### config.mk
export PLATFORM = ihp-sg13g2
export DESIGN_NAME = serial_tx
export DESIGN_NICKNAME = d
export VERILOG_FILES = /design/src/rtl/serial_tx.sv
export SDC_FILE = /design/constraint.sdc
export NUM_CORES = 1
export LEC_CHECK = 0
export BUFFER_PORTS_ARGS = -buffer_cell sg13g2_buf_2
export CORE_UTILIZATION = 45
export CTS_BUF_LIST = sg13g2_buf_8 sg13g2_buf_16
export DETAILED_ROUTE_END_ITERATION = 16
export GPL_ROUTABILITY_DRIVEN = 0
export HOLD_SLACK_MARGIN = 0.1
export PLACE_DENSITY = 0.71
export SKIP_LAST_GASP = 1
export SYNTH_ARGS = -nofsm -noshare
export SYNTH_HDL_FRONTEND = slang
export SYNTH_SLANG_ARGS = --single-unit
### constraint.sdc
create_clock -name clk -period 2.5 [get_ports clk]
set_input_delay 0.125 -clock clk [delete_from_list [all_inputs] [get_ports clk]]
set_output_delay 0.125 -clock clk [all_outputs]
set_load 0.03 [all_outputs]
### src/rtl/serial_tx.sv
// serial_tx: framed serial transmitter with one-word holding register
module serial_tx #(
  parameter int BIT_LEN  = 7,
  parameter int IDLE_GAP = 1
) (
  input  logic               clk,
  input  logic               rst,
  input  logic [BIT_LEN-1:0] data_in,
  input  logic               in_valid,
  output logic               in_ready,
  output logic               channel_out,
  output logic               busy,
  output logic               frame_done
);
  localparam int IW = BIT_LEN > 1 ? $clog2(BIT_LEN) : 1;
  localparam int GW = IDLE_GAP > 1 ? $clog2(IDLE_GAP) : 1;
  localparam int FW = BIT_LEN + 3;
  typedef enum logic [2:0] {IDLE, START, DATA, PARITY, STOP, GAP} state_t;
  state_t             state_q, state_d;
  logic [IW-1:0]      idx_q, idx_d;
  logic [GW-1:0]      gap_q, gap_d;
  logic [FW-1:0]      sr_q, sr_d;
  logic [BIT_LEN-1:0] hold_q, hold_d;
  logic               empty_q, empty_d, busy_q, done_q;
  logic               accept, gap_last, load;
  // Next state; the frame shifts out of sr_q LSB first with zero fill, so the line drops to 0 after STOP.
  always_comb begin
    accept   = in_valid && empty_q;
    gap_last = state_q == GAP && gap_q == '0;
    load     = !empty_q && (state_q == IDLE || gap_last);
    state_d  = state_q;
    idx_d    = idx_q;
    gap_d    = gap_q;
    sr_d     = {1'b0, sr_q[FW-1:1]};
    hold_d   = accept ? data_in : hold_q;
    empty_d  = accept ? 1'b0 : load ? 1'b1 : empty_q;
    case (state_q)
      IDLE:    state_d = IDLE;
      START:   begin state_d = DATA; idx_d = '0; end
      DATA:    begin idx_d = idx_q + 1'b1; state_d = idx_q == IW'(BIT_LEN - 1) ? PARITY : DATA; end
      PARITY:  state_d = STOP;
      STOP:    begin state_d = GAP; gap_d = GW'(IDLE_GAP - 1); end
      GAP:     begin gap_d = gap_q - 1'b1; state_d = gap_last ? IDLE : GAP; end
      default: state_d = IDLE;
    endcase
    if (load) begin
      state_d = START;
      sr_d    = {1'b1, ^hold_q, hold_q, 1'b1};
    end
  end
  // State, datapath and registered outputs.
  always_ff @(posedge clk) begin
    if (rst) begin
      state_q <= IDLE;
      idx_q   <= '0;
      gap_q   <= '0;
      sr_q    <= '0;
      hold_q  <= '0;
      empty_q <= 1'b1;
      busy_q  <= 1'b0;
      done_q  <= 1'b0;
    end else begin
      state_q <= state_d;
      idx_q   <= idx_d;
      gap_q   <= gap_d;
      sr_q    <= sr_d;
      hold_q  <= hold_d;
      empty_q <= empty_d;
      busy_q  <= state_d != IDLE;
      done_q  <= state_d == GAP && gap_d == '0;
    end
  end
  assign in_ready    = empty_q;
  assign channel_out = sr_q[0];
  assign busy        = busy_q;
  assign frame_done  = done_q;
endmodule

==> results_dict.tcl, run 1 <==
set metrics [dict create \
    min_path_type "in -> reg" \
    worst_slack_ps 1490 \
    post_synth_inst_count 136 \
    port_buffer_cells 13 \
    swShare_pct 15.7 \
    cts_resized 0 \
    power-per-cell-area_mw_per_mm2 342 \
    metal3RoutedLength_um 1390 \
    path_max_fanout 8 \
    slew_headroom_pct 93.2 \
    yosys_most_used_dff "dfrbpq_1" \
    area.growth.synth_to_final_pct 14.4 \
    synth.top_cells.by_area "dfrbpq_1 (55%), nand2_1 (7.2%), o21ai_1 (4.5%)" \
    dieArea_mm2 0.0117 \
    metal4_length_um 47 \
    number_of_placed_i_o_pins 14 \
    ctsRootBufferMaster "buf_8" \
    final-setup-viol-count 0 \
    timing.final.crit_share_pct 40.5 \
    vdd_ir_drop_max_uv 2650 \
    synth.cells.most_frequent "dfrbpq_1 (27), nand2_1 (24), o21ai_1 (12)" \
    r2r_slack_ps 1490 \
    leakagePower_nw 166 \
    combPwrFrac_pct 7.9 \
    critical_path.reg2reg.endpoint "sr_q[6]$_SDFF_PP0_" \
    cts_num_sinks 27 \
    switchingPower_mw 0.148 \
    avgViaCountPerCell 4.94 \
    endpoint_type_of_the_worst_setup_path "flop" \
    globalRouteOverflowTotal 0 \
    post-cts-setup-buffers 0 \
    arrival_ps 1020 \
    max_slew.worst_pin.slew_ps 171 \
    total_power_of_the_final_layout_mw 0.944 \
    dpl_worst_slack_ps 1500 \
    drt_pre_antenna_iters 4 \
    tns_ps 0 \
    die_w_um 108 \
    clkTransAtPathRegs_ps 30 \
    tapCellCount 0 \
    worstSetupEndpoint "sr_q[6]$_SDFF_PP0_" \
    ant_cells 0 \
    maxCapViolations 0 \
    global_route_wire_length_before_repair_um 5280 \
    finalHoldViolCount 0 \
    dp_hpwl_um 2570 \
    maximum_buffer_depth_of_the_clock_tree 2 \
    period_needed_ps 1010 \
    worst-r2r-cell-count 6 \
    tritoncts "done" \
    report.final.slew_viol_count 0 \
    holdBufCountCts 0 \
    yosys.area.top_type "dfrbpq_1" \
    fin_worst_skew_ps 2.01 \
    routed_wire_length_per_instance_um 18.1 \
    outcome "completed" \
    min-delay-start "data_in[4]" \
    synth_sequential_area_ratio_pct 54.8 \
    synth_top_area_share_pct 54.8 \
    power_frac_seq_pct 66.3 \
    placement_rows 19 \
    worst-setup-path-type "reg -> reg" \
    route.antenna.remaining_nets 0 \
    synth.most_common_cell "dfrbpq_1" \
    achievable-frequency_ghz 0.989 \
    chipHeight_um 108 \
    remaining_drc_errors 0 \
    num_vias 890 \
    clock_latency_ps 140 \
    cp.required_ps 2510 \
    number_of_fill_cells 304 \
    reg2reg_from "state_q[2]$_SDFF_PP0_" \
    first_iter_violations 28 \
    grt_start_max_net_pins 9 \
    synth_cell_type_count 29 \
    number_of_antenna_violations_at_the_first_check_in_global_routing 0 \
    core-area_mm2 0.00524 \
    hold_slack_ps 152 \
    cp-start-kind "flop" \
    layout-drive-gt1-share_pct 14.4 \
    effective_utilization_at_floorplan_pct 46.1 \
    total_number_of_nets_in_the_final_design 191 \
    routed_wl_um 3250 \
    average_cell_area_after_synthesis_um2 17.7 \
    startpoint "state_q[2]$_SDFF_PP0_" \
    unrepaired_setup_endpoints_after_global_routing "false" \
    cell_internal_pwr_mw 0.796 \
    drv_fanout 0 \
    share_clk_of_total_power_pct 25.8 \
    synth-warning-count 1 \
    yosys_register_bits 27 \
    route.layer.metal2.wl_um 1810 \
    first_global_vias 953 \
    total_routing_usage_reported_by_global_routing_pct 4.12 \
    htree_num_levels 2 \
    synth.cell_area_mm2 0.00241 \
    cts_made_buffers 5 \
]
## layout make-up
type                    instances  area, um^2  area share, %
flip-flops and latches         27        1320           47.9
multi-input cells              91         902           32.7
tie cells                      27         196           7.10
repair buffers                 19         161           5.85
clock buffers                   5         118           4.27
inverters                      10        54.4           1.97
clock inverters                 1        5.44          0.197
## cell families (layout without fill, tap and decap cells)
kind of cell              Yosys count  after routing  share of synthesized area [%]
DFF                                27             27                           54.8
buffers and inverters              17             35                           7.52
other                               1             27                          0.301
muxes                               1              1                          0.827
xor gates and xnor gates            7              7                           4.21
AOI/OAI and AO/OA                  26             26                           10.6
and+or+nand+nor                    57             57                           21.7
## worst min path at each step
stage / end / slack, ps / cells after the start
6_report: hold_q[4]$_SDFFE_PP0P_ / 150 / 3
5_1_grt: hold_q[4]$_SDFFE_PP0P_ / 150 / 3
4_1_cts: hold_q[4]$_SDFFE_PP0P_ / 150 / 3
3_5_place_dp: sr_q[2]$_SDFF_PP0_ / 280 / 2
3_3_place_gp: sr_q[6]$_SDFF_PP0_ / 270 / 2
2_1_floorplan: hold_q[0]$_SDFFE_PP0P_ / 230 / 2
## worst max-delay path, cell delays in order, from the launching register on
cell,delay (ps)
dfrbpq_1,170
buf_1,130
or2_2,180
a21oi_2,90
buf_1,170
nand2_1,90
o21ai_1,50
## per-stage QoR
stage | util [%] | cell area, um^2 | instances
3_3_place_gp | 50.3 | 2640 | 174
3_5_place_dp | 50.3 | 2640 | 174
5_1_grt | 52.7 | 2760 | 180
2_1_floorplan | - | 2600 | 162
6_report | 52.7 | 2760 | 180
4_1_cts | 52.7 | 2760 | 180
## registers in the layout, summed over array words and instances, names as in the netlist
name	flops
busy	1
frame_done	1
gap_q	1
hold_q	7
idx_q	3
in_ready	1
sr_q	10
state_q	3
## per-layer routing
metal / part of all wire, % / track usage, % / vias to the layer above
Metal1: - / - / 521
Metal2: 56 / 10.8 / 365
Metal3: 43 / 6.29 / 4
Metal4: 1.4 / 0 / 0
Metal5: 0 / 0 / -
## power groups by stage
stage / sequential [mW] / clock [mW] / combinational (mW)
after floorplan: 0.633 / 0 / 0.0620
after global placement: 0.631 / 0 / 0.0728
after detailed placement: 0.631 / 0 / 0.0744
after CTS: 0.626 / 0.251 / 0.0748
after global routing: 0.628 / 0.265 / 0.0823
final: 0.626 / 0.244 / 0.0750
## cell usage in the layout, fill, tap and decap left out
master,netlist,final
nor2b_1,2,2
buf_2,0,13
nand2b_1,7,7
a21oi_2,2,2
or3_1,2,2
nand2_1,24,24
mux2_2,1,1
nor4_2,1,1
buf_1,2,6
a21o_1,2,2
nor3_1,1,1
inv_1,10,11
xnor2_1,7,7
nor3_2,1,1
nor2b_2,1,1
a21oi_1,9,9
nor2_1,4,4
or4_2,1,1
or2_2,1,1
nand3b_1,5,5
or2_1,4,4
and2_1,2,2
o21ai_1,12,12
tiehi,1,27
buf_8,1,5
dfrbpq_1,27,27
a22oi_1,1,1
nand3_1,1,1
Note: power is estimated with default switching activity, not from simulation.
==> run 2, diff against run 1 <==
==> constraint.sdc (replaced) <==
create_clock -name clk -period 0.99 [get_ports clk]
set_input_delay 0.0495 -clock clk [delete_from_list [all_inputs] [get_ports clk]]
set_output_delay 0.0495 -clock clk [all_outputs]
set_load 0.03 [all_outputs]
==> run 2 against run 1 <==
First-iteration DRC count increased by 25%. Critical path depth decreased by 1. Combinational power increased to 2.8 times the previous value. Core utilization increased by 2.6 points. Sequential power increased to 2.5 times the previous value. Flip-flop and latch count unchanged. Clock power increased to 2.6 times the previous value. Largest cell class unchanged.
==> results_dict.tcl, run 2 (same netlist as run 1, synthesis figures left out) <==
set metrics [dict create \
    outcome "completed" \
    num_vias 943 \
    port_buffer_cells 13 \
    global_route_wire_length_before_repair_um 5630 \
    place_area_mm2 0.00265 \
    worst_slack_ps 66.4 \
    effective_utilization_at_floorplan_pct 46.1 \
    cts_num_sinks 27 \
    power_frac_seq_pct 65.4 \
    routed_wire_length_per_instance_um 17.7 \
    cp-start-kind "flop" \
    grt_start_max_net_pins 9 \
    tapCellCount 0 \
    dieArea_mm2 0.0117 \
    core-area_mm2 0.00524 \
    ant_cells 0 \
    maxCapViolations 0 \
    finalHoldViolCount 0 \
    max_slew.worst_pin.slew_ps 170 \
    postLayoutCoreUtil_pct 55.3 \
    layout_common_cells "dfrbpq_1 (27), tiehi (27), nand2_1 (24)" \
    drt_pre_antenna_iters 4 \
    biggestRegsByFlops "sr_q (10), hold_q (7)" \
    first_iter_violations 35 \
    placement_rows 19 \
    chipHeight_um 108 \
    critical_path.cell_chain "nand3b_1 > buf_1 > a21oi_2 > or2_2 > nand2b_1" \
    final_cells 189 \
    arrival_ps 950 \
    total_number_of_nets_in_the_final_design 200 \
    cpPeakStageDelay_ps 240 \
    tritoncts "done" \
    clkTransAtPathRegs_ps 30 \
    number_of_placed_i_o_pins 14 \
    remaining_drc_errors 0 \
    die_w_um 108 \
    critical_path.n_buffers_inverters 1 \
    avgViaCountPerCell 4.99 \
    postLayoutCellArea_mm2 0.00290 \
    slew_headroom_pct 93.2 \
    maximum_buffer_depth_of_the_clock_tree 2 \
    path_max_fanout 8 \
    clock_latency_ps 140 \
    worst-setup-path-type "reg -> reg" \
    share_clk_of_total_power_pct 25.9 \
    number_of_antenna_violations_at_the_first_check_in_global_routing 0 \
    dpl_worst_slack_ps 61.2 \
    cp.required_ps 1020 \
    report.final.slew_viol_count 0 \
    combPwrFrac_pct 8.7 \
    largest_register_ff_count 10 \
    htree_num_levels 2 \
    total_power_of_the_final_layout_mw 2.42 \
    globalRouteOverflowTotal 0 \
    switchingPower_mw 0.390 \
    endpoint_type_of_the_worst_setup_path "flop" \
    cell_internal_pwr_mw 2.03 \
    metal4_length_um 42 \
    timing.final.crit_share_pct 93.3 \
    power-per-cell-area_mw_per_mm2 835 \
    drv_fanout 0 \
    area.growth.synth_to_final_pct 20.1 \
    route.layer.metal2.wl_um 1900 \
    routed_wl_um 3350 \
    ctsRootBufferMaster "buf_8" \
    vdd_ir_drop_max_uv 7250 \
    final-setup-viol-count 0 \
    layout-drive-gt1-share_pct 14.8 \
    dp_hpwl_um 2540 \
    path_delay_family "simple AND/OR/NAND/NOR gates" \
    cts_made_buffers 5 \
    swShare_pct 16.1 \
    crit_path_top_delay_cell "dfrbpq_1" \
    achievable-frequency_ghz 1.08 \
    period_needed_ps 924 \
    route.antenna.remaining_nets 0 \
    fin_worst_skew_ps 2.62 \
    metal3RoutedLength_um 1400 \
    largest_register "sr_q" \
    total_routing_usage_reported_by_global_routing_pct 4.25 \
    r2r_slack_ps 70 \
    min_path_type "in -> reg" \
    placed_cells 175 \
    leakagePower_nw 160 \
    first_global_vias 999 \
]
run 2: changes by cell type in the layout (fill, tap and decap cells not counted), sizes merged:
cell	before	now
buf	24	26
dlygate4sd3	0	7
run 2: what timing repair did:
| action | CTS | global route |
|---|---|---|
| setup endpoints to repair | 0 | 8 |
| hold buffers | 7 | 0 |
| hold endpoints to repair | 7 | 0 |
| setup buffers | 0 | 1 |
| gates resized for setup | 0 | 1 |
run 2: power groups by stage:
stage / logic [mW] / registers (mW) / clock network (mW)
floorplan: 0.157 / 1.60 / 0
global placement: 0.186 / 1.59 / 0
detailed placement: 0.191 / 1.60 / 0
CTS: 0.209 / 1.58 / 0.644
global route: 0.234 / 1.59 / 0.681
finish: 0.210 / 1.58 / 0.627
run 2: layout make-up:
| type | instances | area (um^2) |
|---|---|---|
| fill | 292 | 2340 |
| sequential | 27 | 1320 |
| multi-input combinational | 91 | 904 |
| timing repair buffer | 28 | 298 |
| tie | 27 | 196 |
| clock buffer | 5 | 118 |
| inverter | 10 | 54.4 |
| clock inverter | 1 | 5.44 |
run 2: metrics by stage:
step	hold slack, ps	TNS [ps]
after global routing	121	-12.5
final	122	0
after floorplan	151	0
after global placement	222	0
after detailed placement	227	0
after CTS	113	0
run 2: path summary, 6_finish.rpt:
check | startpoint | end | cells past startpoint
max | state_q[2]$_SDFF_PP0_ | in_ready$_SDFFE_PP1P_ | 5
min | in_valid | in_ready$_SDFFE_PP1P_ | 3
max reg2reg | state_q[2]$_SDFF_PP0_ | in_ready$_SDFFE_PP1P_ | 5
min reg2reg | sr_q[2]$_SDFF_PP0_ | sr_q[1]$_SDFF_PP0_ | 2
run 2: worst min-delay path, stage by stage:
cell	delay [ps]
buf_2	60
nand2b_1	70
nand2b_1	50
run 2: routing by layer:
| layer | GRT usage (%) | vias up | share of wire (%) |
|---|---|---|---|
| Metal1 | - | 539 | - |
| Metal2 | 11.3 | 395 | 57 |
| Metal3 | 6.38 | 9 | 42 |
| Metal4 | 0 | 0 | 1.3 |
| Metal5 | 0 | - | 0 |
